`config.mk`:
```
export PLATFORM = ihp-sg13g2
export DESIGN_NAME = shift_register_seq
export DESIGN_NICKNAME = d
export VERILOG_FILES = /design/src/rtl/shift_pkg.sv /design/src/rtl/shift_step_unit.sv /design/src/rtl/shift_register_seq.sv
export SDC_FILE = /design/constraint.sdc
export NUM_CORES = 1
export LEC_CHECK = 0
export ABC_CLOCK_PERIOD_IN_PS = 2100
export BUFFER_PORTS_ARGS = -buffer_cell sg13g2_buf_2
export CORE_UTILIZATION = 53
export DETAILED_ROUTE_END_ITERATION = 8
export GPL_TIMING_DRIVEN = 1
export HOLD_SLACK_MARGIN = 0.02
export PLACE_DENSITY = 0.79
export SKIP_CTS_REPAIR_TIMING = 1
export SLEW_MARGIN = 20
export SYNTH_ARGS = -nofsm -noshare
export SYNTH_HDL_FRONTEND = slang
export SYNTH_SLANG_ARGS = --single-unit
```
`constraint.sdc`:
```
create_clock -name clk -period 2.1 [get_ports clk]
set_clock_uncertainty 0.2 [all_clocks]
set_input_delay 0.21 -clock clk [delete_from_list [all_inputs] [get_ports clk]]
set_output_delay 0.21 -clock clk [all_outputs]
set_load 0.01 [all_outputs]
```
`src/rtl/shift_pkg.sv`:
```
// Shared encodings for the sequenced shift register: mode codes and FSM states.
package shift_pkg;

  // Shift mode encoding; codes 5-7 are reserved and behave as a zero-length shift.
  localparam logic [2:0] SH_SLL = 3'd0;
  localparam logic [2:0] SH_SRL = 3'd1;
  localparam logic [2:0] SH_SRA = 3'd2;
  localparam logic [2:0] SH_ROL = 3'd3;
  localparam logic [2:0] SH_ROR = 3'd4;

  typedef enum logic {
    StIdle,
    StShift
  } state_e;

endpackage

```
`src/rtl/shift_step_unit.sv`:
```
// Combinational barrel stage: shifts value by s (0..STEP) bits in the given mode
// and reports the last bit that left the register.
module shift_step_unit
  import shift_pkg::*;
#(
  parameter int unsigned N = 16,
  parameter int unsigned STEP = 1,
  localparam int unsigned SW = $clog2(STEP + 1)
) (
  input  logic [N-1:0]  value,
  input  logic [2:0]    mode,
  input  logic [SW-1:0] s,
  input  logic          sin,
  output logic [N-1:0]  result,
  output logic          out_bit
);

  // One shift of s bits; s == 0 passes value through and out_bit is meaningless.
  always_comb begin
    int unsigned sh;
    logic [N-1:0] tmp;
    sh      = 32'(s);
    tmp     = '0;
    result  = value;
    out_bit = 1'b0;
    if (sh != 0) begin
      case (mode)
        SH_SLL: begin
          result = (value << s) | (sin ? ~({N{1'b1}} << s) : '0);
          tmp    = value >> (N - sh);
        end
        SH_SRL: begin
          result = (value >> s) | (sin ? ~({N{1'b1}} >> s) : '0);
          tmp    = value >> (sh - 1);
        end
        SH_SRA: begin
          result = $unsigned($signed(value) >>> s);
          tmp    = value >> (sh - 1);
        end
        SH_ROL: begin
          result = (value << s) | (value >> (N - sh));
          tmp    = value >> (N - sh);
        end
        SH_ROR: begin
          result = (value >> s) | (value << (N - sh));
          tmp    = value >> (sh - 1);
        end
        default: begin
          result = value;
          tmp    = '0;
        end
      endcase
      out_bit = tmp[0];
    end
  end

endmodule

```
`src/rtl/shift_register_seq.sv`:
```
// Operand register with legacy load/shift-left plus a sequenced multi-bit shift
// engine (start/busy/done handshake), STEP bits per cycle at most.
module shift_register_seq
  import shift_pkg::*;
#(
  parameter int unsigned N = 16,
  parameter int unsigned STEP = 1,
  localparam int unsigned AW = $clog2(N + 1)
) (
  input  logic          clk,
  input  logic          rst,
  input  logic          ld,
  input  logic [N-1:0]  pin,
  input  logic          shl,
  input  logic          start,
  input  logic [2:0]    mode,
  input  logic [AW-1:0] amt,
  input  logic          sin,
  output logic [N-1:0]  pout,
  output logic          sout,
  output logic          busy,
  output logic          done,
  output logic          zero
);

  localparam int unsigned SW = $clog2(STEP + 1);

  state_e        state_q, state_d;
  logic [N-1:0]  pout_q, pout_d;
  logic          sout_q, sout_d;
  logic          done_q, done_d;
  logic [2:0]    mode_q, mode_d;
  logic [AW-1:0] rem_q, rem_d;
  logic [AW-1:0] amt_eff;
  logic [SW-1:0] step_s;
  logic [N-1:0]  step_res;
  logic          step_bit;

  // Effective shift length: linear shifts saturate at N, rotates wrap modulo N.
  always_comb begin
    int unsigned a;
    a = 32'(amt);
    case (mode)
      SH_SLL, SH_SRL, SH_SRA: amt_eff = (a > N) ? AW'(N) : amt;
      SH_ROL, SH_ROR:         amt_eff = AW'(a % N);
      default:                amt_eff = '0;
    endcase
  end

  // Bits shifted this cycle: the smaller of STEP and what is left.
  always_comb begin
    if (rem_q > AW'(STEP)) step_s = SW'(STEP);
    else                   step_s = SW'(rem_q);
  end

  shift_step_unit #(
    .N    (N),
    .STEP (STEP)
  ) u_step (
    .value   (pout_q),
    .mode    (mode_q),
    .s       (step_s),
    .sin     (sin),
    .result  (step_res),
    .out_bit (step_bit)
  );

  // Next-state logic: IDLE priority ld > start > shl; in SHIFT ld aborts silently.
  always_comb begin
    state_d = state_q;
    pout_d  = pout_q;
    sout_d  = sout_q;
    done_d  = 1'b0;
    mode_d  = mode_q;
    rem_d   = rem_q;
    unique case (state_q)
      StIdle: begin
        if (ld) begin
          pout_d = pin;
        end else if (start) begin
          mode_d  = mode;
          rem_d   = amt_eff;
          state_d = StShift;
        end else if (shl) begin
          pout_d = {pout_q[N-2:0], 1'b0};
          sout_d = pout_q[N-1];
        end
      end
      StShift: begin
        if (ld) begin
          pout_d  = pin;
          state_d = StIdle;
        end else if (rem_q == '0) begin
          // Zero-length shift: finish without touching pout or sout.
          state_d = StIdle;
          done_d  = 1'b1;
        end else begin
          pout_d = step_res;
          sout_d = step_bit;
          rem_d  = rem_q - AW'(step_s);
          if (rem_d == '0) begin
            state_d = StIdle;
            done_d  = 1'b1;
          end
        end
      end
    endcase
  end

  // State register with asynchronous active-low reset.
  always_ff @(posedge clk or negedge rst) begin
    if (!rst) begin
      state_q <= StIdle;
      pout_q  <= '0;
      sout_q  <= 1'b0;
      done_q  <= 1'b0;
      mode_q  <= SH_SLL;
      rem_q   <= '0;
    end else begin
      state_q <= state_d;
      pout_q  <= pout_d;
      sout_q  <= sout_d;
      done_q  <= done_d;
      mode_q  <= mode_d;
      rem_q   <= rem_d;
    end
  end

  assign pout = pout_q;
  assign sout = sout_q;
  assign busy = (state_q == StShift);
  assign done = done_q;
  assign zero = (pout_q == '0);

endmodule

```
==> results of run 1 <==
-- cells in the final DEF (no fill, tap or decap), drive strengths merged, types with 4 or more instances in the layout --
master / n
nand2: 24
mux2: 19
nor2: 26
o21ai: 11
nor2b: 6
nor3: 6
a22oi: 19
inv: 24
dfrbpq: 27
dlygate4sd3: 4
buf: 77
nor4: 4
a21oi: 12
a221oi: 18
nand3: 4
-- worst register-to-register path, delay by kind of cell, from the launching register on --
family                 cells  stage delay [ns]
flip-flops                 1             0.18
AO/OA/AOI/OAI              4             0.68
buffers and inverters      3             0.55
-- per-stage QoR --
stage	worst slack [ns]	std cells	hold WS [ns]	cell area [um^2]
after floorplan	0.865	232	0.0871	3430
after global placement	0.467	289	0.118	3860
after detailed placement	0.405	289	0.124	3860
after CTS	0.378	295	-0.0201	3940
after global routing	0.209	299	0.0329	4000
final	0.362	299	0.0311	4000
-- power breakdown --
group          total, mW  switching [mW]  internal [mW]
combinational      0.630           0.303          0.327
sequential         0.999           0.124          0.876
clock              0.195           0.106         0.0895
-- final cells by class --
cell class | count | area share
clock inverter | 1 | 0.00136
inverter | 23 | 0.0313
timing repair buffer | 76 | 0.169
clock buffer | 5 | 0.0181
sequential | 27 | 0.330
multi-input combinational | 167 | 0.450
-- path summary, 6_finish.rpt --
kind | end | cells past startpoint | startpoint
worst max-delay path | pout[5] | 7 | busy
worst min-delay path | pout[0] | 3 | pin[0]
worst max register to register | pout[5] | 7 | busy
worst min register to register | done | 1 | rem_q[1]
max in group asynchronous | pout[7] | 4 | rst
min in group asynchronous | rem_q[2] | 2 | rst
-- Yosys cell counts --
cell,instances,area share
sg13g2_and2_1,1,0.0026
sg13g2_nand4_1,1,0.0032
sg13g2_and4_1,2,0.0085
sg13g2_or3_1,3,0.011
sg13g2_mux2_1,19,0.10
sg13g2_and3_1,2,0.0074
sg13g2_inv_1,23,0.036
sg13g2_buf_8,4,0.027
sg13g2_nor2b_1,6,0.016
sg13g2_buf_1,8,0.017
sg13g2_xor2_1,1,0.0042
sg13g2_o21ai_1,11,0.029
sg13g2_a221oi_1,18,0.076
sg13g2_or2_1,2,0.0053
sg13g2_nor4_1,4,0.013
sg13g2_nor2_2,2,0.0063
sg13g2_buf_2,2,0.0053
sg13g2_a21oi_1,12,0.032
sg13g2_nor3_1,5,0.013
sg13g2_a22oi_1,19,0.060
sg13g2_nand3_1,4,0.011
sg13g2_a21o_1,3,0.011
sg13g2_nor3_2,1,0.0048
sg13g2_nor2_1,24,0.051
sg13g2_nand2b_1,2,0.0053
sg13g2_nand2_1,24,0.051
sg13g2_dfrbpq_1,27,0.39
sg13g2_nand3b_1,1,0.0037
sg13g2_buf_4,1,0.0042
-- cells by family after synthesis --
kind of cell	after synthesis	synth area share
and+or+nand+nor	84	0.212
AOI/OAI and AO/OA	63	0.208
buffers and inverters	38	0.0904
DFF	27	0.385
muxes	19	0.100
xor gates and xnor gates	1	0.00423
-- state kept, by name, indices dropped and copies added (netlist names) --
| signal | cells |
|---|---|
| done | 1 |
| mode_q | 3 |
| busy | 1 |
| pout | 16 |
| rem_q | 5 |
| sout | 1 |
-- layer usage --
metal   up-vias  track usage
Metal5        -            0
Metal4        0            0
Metal3       45        0.106
Metal2      830        0.191
Metal1      990            -
==> impl_metrics.toml, run 1 <==
[outcome]
status = "complete, no violations"

[worst_setup_path]
critPathBufInv = 3
cp-start-kind = "register"
cell_class_contributing_the_biggest_share_of_worst_path_delay = "compound AO/OA/AOI/OAI gates"
timing.setup.critical_path_class = "reg2reg"
critical_path.slowest_cell = "sg13g2_a221oi_1"
list_of_cells_traversed_by_the_critical_path = "buf_1 > inv_1 > a21oi_1 > a221oi_1 > buf_1 > a221oi_1 > a22oi_1"
critical_path.max_fanout = 8
cp_data_arrival_time_ns = 1.60
crit_required_ns = 1.97
cp-end-kind = "register"
critPathMaxStageDelay_ns = 0.45
worst-r2r-setup-slack_ns = 0.36

[floorplanning]
num_rows = 20
die_area_um2 = 13300
die_y_um = 116
die-width_um = 116
tapcell.inserted = 0
initial_cell_density_of_the_core = 0.567
io_pins = 50
core-area_um2 = 6060

[global_route]
vias_in_the_first_global_route = 1812
grt_start_max_net_pins = 9
antenna_found_initial = 0
gr-total-overflow = 0
grt_first_pass_wirelength_um = 11300
grt_usage = 0.0716

[logic_synthesis]
netlist_area_before_placement_um2 = 3430
synth_sequential_area_ratio = 0.385
postSynthRegisterBits = 27
yosys_warnings = 1
synth_cells = 232
syn-mean-instance-area_um2 = 14.8
total_nets_after_synthesis = 262
yosysUniqueCellTypes = 29

[clock_network]
clock_tree.buffer_depth = 2
clk_root_buffer_cell = "sg13g2_buf_4"
cts.htree.levels = 2
cts_num_sinks = 27
cts-buffers-inserted = 5
clk_latency_ns = 0.20
cts_tree = "built"
clk_transition_reported_paths_ns = 0.05

[timing]
timing_worst_slew_pin_value_ns = 0.512
final.min_clock_period_ns = 1.74
finalMaxSlewViolations = 0
fmax_achieved_mhz = 575
setup-violations-final = 0
timing_hold_violations_final = 0
fin_setup_tns_ns = 0
finalCritPeriodShare = 0.828
rsz0062_at_grt = "no"
relSlewSlack = 0.796
fanout_violations = 0

[worst_hold_path]
holdCritPathClass = "in2reg"

[placement]
final_gp_congestion = 0.500
place_hpwl_um = 5550
placement.io_buffers = 49

[finish]
fillerInstances = 322
finalNetCount = 330
total_area_of_multi_input_combinational_cells_um2 = 1800
post-route-util = 0.661
antennaDiodeCount = 0
area.growth.synth_to_final_pct = 16.6
post_route_cells_drive_above_1_share = 0.191
sequential_cell_area_um2 = 1320

[power_and_ir_drop]
cellLeakagePower_nw = 148
design_power_total_mw = 1.82
worst_case_vdd_ir_drop_v = 0.00463
power.density_cell_area_nw_per_um2 = 456

[detailed_routing]
routed-via-count = 1865
route.detailed.drc = 0
drt-metal2-wl_um = 3850
postRouteAntennaNets = 0
drtIter0Drc = 98
highest-signal-layer = "Metal4"
avgViaCountPerCell = 6.24
wirelength_um = 6960
metal3RoutedLength_um = 2940
routed_wire_length_per_instance_um = 23.3
drt_first_pass_iters = 4
wl_metal4_um = 175

[flow_run]
maxCapViolCount = 0
No activity file was read; power rests on OpenSTA's default activity.
==> run 2: changes to the inputs <==
- ABC_CLOCK_PERIOD_IN_PS: 2100 -> 1500
- CORE_UTILIZATION: 53 -> 50
- PLACE_DENSITY: 0.79 -> 0.78
- clock period: 2.1 -> 1.5 ns (I/O delays scaled with it)
==> run 2 against run 1 <==
Net effect: flip-flop and latch count stayed put; sequential share of layout area is 2.9 points lower; non-clock buffer count is 27 higher; combinational power is 50% higher; cell count is 9.0% higher; worst hold slack better by 0.0049 ns; first-iteration DRC count is 11% higher.
==> impl_metrics.toml, run 2 (synthesis gave the netlist of run 1 again) <==
[floorplanning]
die_area_um2 = 13900
io_pins = 50
die_y_um = 118
num_rows = 21
initial_cell_density_of_the_core = 0.524
die-width_um = 118
tapcell.inserted = 0
core-area_um2 = 6550

[finish]
fillerInstances = 347
final_cell_area_um2 = 4390
layout_commonest_cell = "sg13g2_buf_2"
finalNetCount = 357
post_route_cells_drive_above_1_share = 0.196
area.growth.synth_to_final_pct = 27.8
total_area_of_multi_input_combinational_cells_um2 = 1800
max_ffs_per_register = 16
layout_common_cells = "sg13g2_buf_2 (54), sg13g2_dfrbpq_1 (26), sg13g2_buf_1 (25)"
antennaDiodeCount = 0
post-route-util = 0.670
sequential_cell_area_um2 = 1320

[power_and_ir_drop]
power.density_cell_area_nw_per_um2 = 600
worst_case_vdd_ir_drop_v = 0.00643
design_power_total_mw = 2.63
cellLeakagePower_nw = 161

[worst_setup_path]
timing.setup.critical_path_class = "reg2reg"
critical_path.slowest_cell = "sg13g2_dfrbpq_1"
cp-start-kind = "register"
cp-end-kind = "register"
crit-reg2reg-capture = "pout[5]"
critical_path.max_fanout = 8
crit_reg_reg_startpoint = "mode_q[1]"
critical_path.startpoint = "mode_q[1]"
critPathMaxStageDelay_ns = 0.27
ff2ff_path_depth = 6
cp_data_arrival_time_ns = 1.25
list_of_cells_traversed_by_the_critical_path = "xor2_1 > o21ai_1 > buf_4 > mux2_1 > nand2_1 > a22oi_1"
crit_required_ns = 1.37
worst-r2r-setup-slack_ns = 0.12

[detailed_routing]
postRouteAntennaNets = 0
drtIter0Drc = 109
routed-via-count = 2056
wl_metal4_um = 360
metal3RoutedLength_um = 3150
drt_first_pass_iters = 4
routed_wire_length_per_instance_um = 23.2
route.detailed.drc = 0
drt-metal2-wl_um = 4060
avgViaCountPerCell = 6.31
wirelength_um = 7570

[timing]
fin_setup_tns_ns = 0
final.min_clock_period_ns = 1.38
finalMaxSlewViolations = 0
fanout_violations = 0
timing_hold_violations_final = 0
relSlewSlack = 0.901
timing_worst_slew_pin_value_ns = 0.248
rsz0062_at_grt = "no"
fmax_achieved_mhz = 726
finalCritPeriodShare = 0.918
postLayoutSetupSlackWorst_ns = 0.123
setup-violations-final = 0

[worst_hold_path]
holdCritPathClass = "in2reg"
holdCritStartpoint = "pin[15]"
end_of_the_worst_hold_path = "pout[15]"
hold_path_depth = 5

[placement]
placedInstanceArea_um2 = 3910
placement.io_buffers = 49
preCtsSetupSlack_ns = 0.0834
place_hpwl_um = 5810
final_gp_congestion = 0.485

[global_route]
vias_in_the_first_global_route = 1902
gr-total-overflow = 0
grt_first_pass_wirelength_um = 11600
antenna_found_initial = 0
grt_usage = 0.0723
grt_start_max_net_pins = 9

[clock_network]
clk_latency_ns = 0.20
clock_tree.buffer_depth = 2
clk_root_buffer_cell = "sg13g2_buf_4"
cts.htree.levels = 2
cts-buffers-inserted = 5
cts_num_sinks = 27
cts_tree = "built"
clk_transition_reported_paths_ns = 0.05

[outcome]
status = "complete, no violations"

[flow_run]
maxCapViolCount = 0
-- run 2: cell count changes in the layout (fill, tap and decap cells not counted) --
cell	delta
sg13g2_dlygate4sd3_1	+19
sg13g2_buf_2	+5
sg13g2_buf_1	+2
sg13g2_buf_4	+1
sg13g2_dfrbpq_1	-1
sg13g2_dfrbpq_2	+1
-- run 2: cell type report --
| cell class | count | area share |
|---|---|---|
| clock buffers | 5 | 0.0165 |
| clock inverters | 1 | 0.00124 |
| inverters | 23 | 0.0285 |
| multi-input cells | 167 | 0.410 |
| flip-flops and latches | 27 | 0.302 |
| repair buffers | 103 | 0.242 |
-- run 2: worst max-delay path: cells and delay by family (launching register included) --
family | cells | cell delay [ns]
flops | 1 | 0.27
compound gates | 2 | 0.24
buf+inv | 1 | 0.18
mux | 1 | 0.17
xor+xnor | 1 | 0.13
simple gates | 1 | 0.05
-- run 2: worst max path at each step --
stage               endpoint  slack [ns]  depth (start not counted)
global placement     pout[8]        0.13                          7
CTS                 pout[10]        0.06                          7
finish               pout[5]        0.12                          6
global route        pout[13]       0.006                          7
floorplan            pout[2]        0.27                          7
detailed placement  pout[10]        0.08                          7
-- run 2: through the flow --
stage          hold WS [ns]  cells
2_1_floorplan        0.0456    232
3_3_place_gp          0.107    294
3_5_place_dp          0.109    294
4_1_cts             -0.0870    300
5_1_grt              0.0365    326
6_report             0.0360    326
-- run 2: routing by layer --
metal,part of all wire,GRT usage,vias up
Metal4,0.048,0.00103,0
Metal2,0.54,0.189,918
Metal5,0,0,-
Metal1,-,-,1051
Metal3,0.42,0.109,87
-- run 2: report_power, final --
part	internal, mW	switching, mW
sequential	1.23	0.182
combinational	0.509	0.437
clock	0.125	0.153
==> run 3: changes to the inputs <==
- ABC_AREA: default -> 1
- CAP_MARGIN: default -> 40
- CORE_UTILIZATION: 50 -> 52
- CTS_BUF_LIST: default -> sg13g2_buf_2 sg13g2_buf_4 sg13g2_buf_8
- PLACE_DENSITY: 0.78 -> 0.8
==> run 3 against run 2 <==
Net effect: design area grew 1.3%; synthesized area grew 8.6%; global-route usage grew 0.73 points; die area grew 3.1%; synthesized cell count grew 38%; worst hold slack gained 0.00054 ns; largest cell class unchanged; register-to-register slack is essentially flat; setup slack lost 0.0022 ns; first-iteration DRC count grew 14%; core utilization shrank 3.3 points; sequential power shrank 6%; cell count grew 23%.
==> impl_metrics.toml, run 3 <==
[finish]
sequential_cell_area_um2 = 1320
fillerInstances = 403
layout_common_cells = "sg13g2_nor2_1 (66), sg13g2_nand2_1 (54), sg13g2_buf_2 (53)"
finalNetCount = 433
max_ffs_per_register = 16
area.growth.synth_to_final_pct = 19.3
layout_commonest_cell = "sg13g2_nor2_1"
total_area_of_multi_input_combinational_cells_um2 = 1960
post-route-util = 0.637
antennaDiodeCount = 0
post_route_cells_drive_above_1_share = 0.177

[detailed_routing]
avgViaCountPerCell = 5.71
wirelength_um = 8130
route.detailed.drc = 0
routed-via-count = 2295
postRouteAntennaNets = 0
drt_first_pass_iters = 4
routed_wire_length_per_instance_um = 20.2
drtIter0Drc = 124

[logic_synthesis]
synth_sequential_area_ratio = 0.355
netlist.area_leader.share = 0.355
synth_cells = 321
yosysUniqueCellTypes = 24
synth.largest_area_cell = "sg13g2_dfrbpq_1"
most_instantiated_cells_after_synthesis = "sg13g2_nor2_1 (66), sg13g2_nand2_1 (54), sg13g2_a21oi_1 (41)"
synth_top_cells_by_area = "sg13g2_dfrbpq_1 (35%), sg13g2_nor2_1 (13%), sg13g2_nand2_1 (11%)"
syn-mean-instance-area_um2 = 11.6
yosys_warnings = 1
yosysMostFrequentCell = "sg13g2_nor2_1"
netlist_area_before_placement_um2 = 3730
postSynthRegisterBits = 27
total_nets_after_synthesis = 351
synth_ff_type = "sg13g2_dfrbpq_1"

[timing]
setup-violations-final = 0
fmax_achieved_mhz = 725
fanout_violations = 0
timing_worst_slew_pin_value_ns = 0.246
timing_hold_violations_final = 0
finalMaxSlewViolations = 0
final.min_clock_period_ns = 1.38
relSlewSlack = 0.902
postLayoutSetupSlackWorst_ns = 0.121
finalCritPeriodShare = 0.919

[placement]
final_gp_congestion = 0.485
place_hpwl_um = 6480
placement.io_buffers = 49
preCtsSetupSlack_ns = 0.109

[power_and_ir_drop]
worst_case_vdd_ir_drop_v = 0.00831
cellLeakagePower_nw = 176
power.density_cell_area_nw_per_um2 = 586

[floorplanning]
initial_cell_density_of_the_core = 0.534
io_pins = 50
die_area_um2 = 14300
core-area_um2 = 6990
die_y_um = 120
die-width_um = 120
tapcell.inserted = 0
num_rows = 22

[clock_network]
cts_num_sinks = 27
clk_root_buffer_cell = "sg13g2_buf_4"
clk_latency_ns = 0.20
clk_transition_reported_paths_ns = 0.05
clock_tree.buffer_depth = 2
cts_tree = "built"
cts-buffers-inserted = 5
cts.htree.levels = 2

[worst_setup_path]
worst-r2r-setup-slack_ns = 0.12
timing.setup.critical_path_class = "reg2reg"
ff2ff_path_depth = 10
crit_required_ns = 1.38
critical_path.max_fanout = 7
cp-end-kind = "register"
crit-reg2reg-capture = "pout[5]"
cp_data_arrival_time_ns = 1.26
crit_reg_reg_startpoint = "mode_q[0]"
critPathCapture = "pout[5]"
critical_path.startpoint = "mode_q[0]"
cp-start-kind = "register"

[worst_hold_path]
holdCritStartpoint = "pin[10]"
holdCritPathClass = "in2reg"

[global_route]
grt_usage = 0.0797
vias_in_the_first_global_route = 2213
grt_start_max_net_pins = 9
grt_first_pass_wirelength_um = 13000
antenna_found_initial = 0
gr-total-overflow = 0

[flow_run]
maxCapViolCount = 0

[outcome]
status = "complete, no violations"
==> run 3: worst min path at each step <==
stage	endpoint	slack, ns	cells after the start
3_5_place_dp	rem_q[3]	0.09	2
3_3_place_gp	rem_q[3]	0.09	2
2_1_floorplan	busy	0.05	0
4_1_cts	mode_q[1]	-0.06	3
6_report	pout[10]	0.04	5
5_1_grt	pout[10]	0.03	5
==> run 3: through the flow <==
stage / setup TNS [ns] / power [mW] / instance area (um^2) / std cells / hold slack [ns]
final: 0 / 2.61 / 4450 / 402 / 0.0366
after global placement: 0 / 2.28 / 4190 / 385 / 0.0945
after CTS: 0 / 2.58 / 4270 / 391 / -0.0645
after floorplan: 0 / 2.03 / 3730 / 321 / 0.0470
after detailed placement: 0 / 2.31 / 4190 / 385 / 0.0940
after global routing: -0.0289 / 2.81 / 4450 / 402 / 0.0292
==> run 3: metal layers <==
layer	GRT usage	up-vias	wire, um
Metal2	0.207	1013	4390
Metal3	0.122	69	3400
Metal5	0	-	17
Metal4	0	2	334
Metal1	-	1211	-
==> run 3: cell type report <==
type                       instances  area share
clock buffer                       5      0.0163
inverter                          43      0.0563
clock inverter                     1     0.00122
multi-input combinational        236       0.440
sequential                        27       0.297
timing repair buffer              90       0.189
==> run 3: worst max-delay path, stage by stage (launching register included) <==
cell and delay (ns):
sg13g2_dfrbpq_1 0.20, sg13g2_inv_1 0.08, sg13g2_nand2_1 0.08, sg13g2_nand2_1 0.05, sg13g2_nand3_1 0.15, sg13g2_buf_2 0.14, sg13g2_buf_2 0.11, sg13g2_nand2_1 0.05
sg13g2_nand3_1 0.09, sg13g2_nand2_1 0.05, sg13g2_a21oi_1 0.06
==> run 3: cells by family (layout without fill, tap and decap cells) <==
| kind of cell | after synthesis | after routing | share of synthesized area |
|---|---|---|---|
| buffers and inverters | 58 | 139 | 0.121 |
| DFF | 27 | 27 | 0.355 |
| and+or+nand+nor | 167 | 167 | 0.354 |
| AOI/OAI and AO/OA | 69 | 69 | 0.171 |
==> run 3: report_power, final <==
group / internal, mW / switching [mW] / total, mW
clock: 0.125 / 0.153 / 0.279
sequential: 1.22 / 0.108 / 1.33
combinational: 0.383 / 0.614 / 0.996
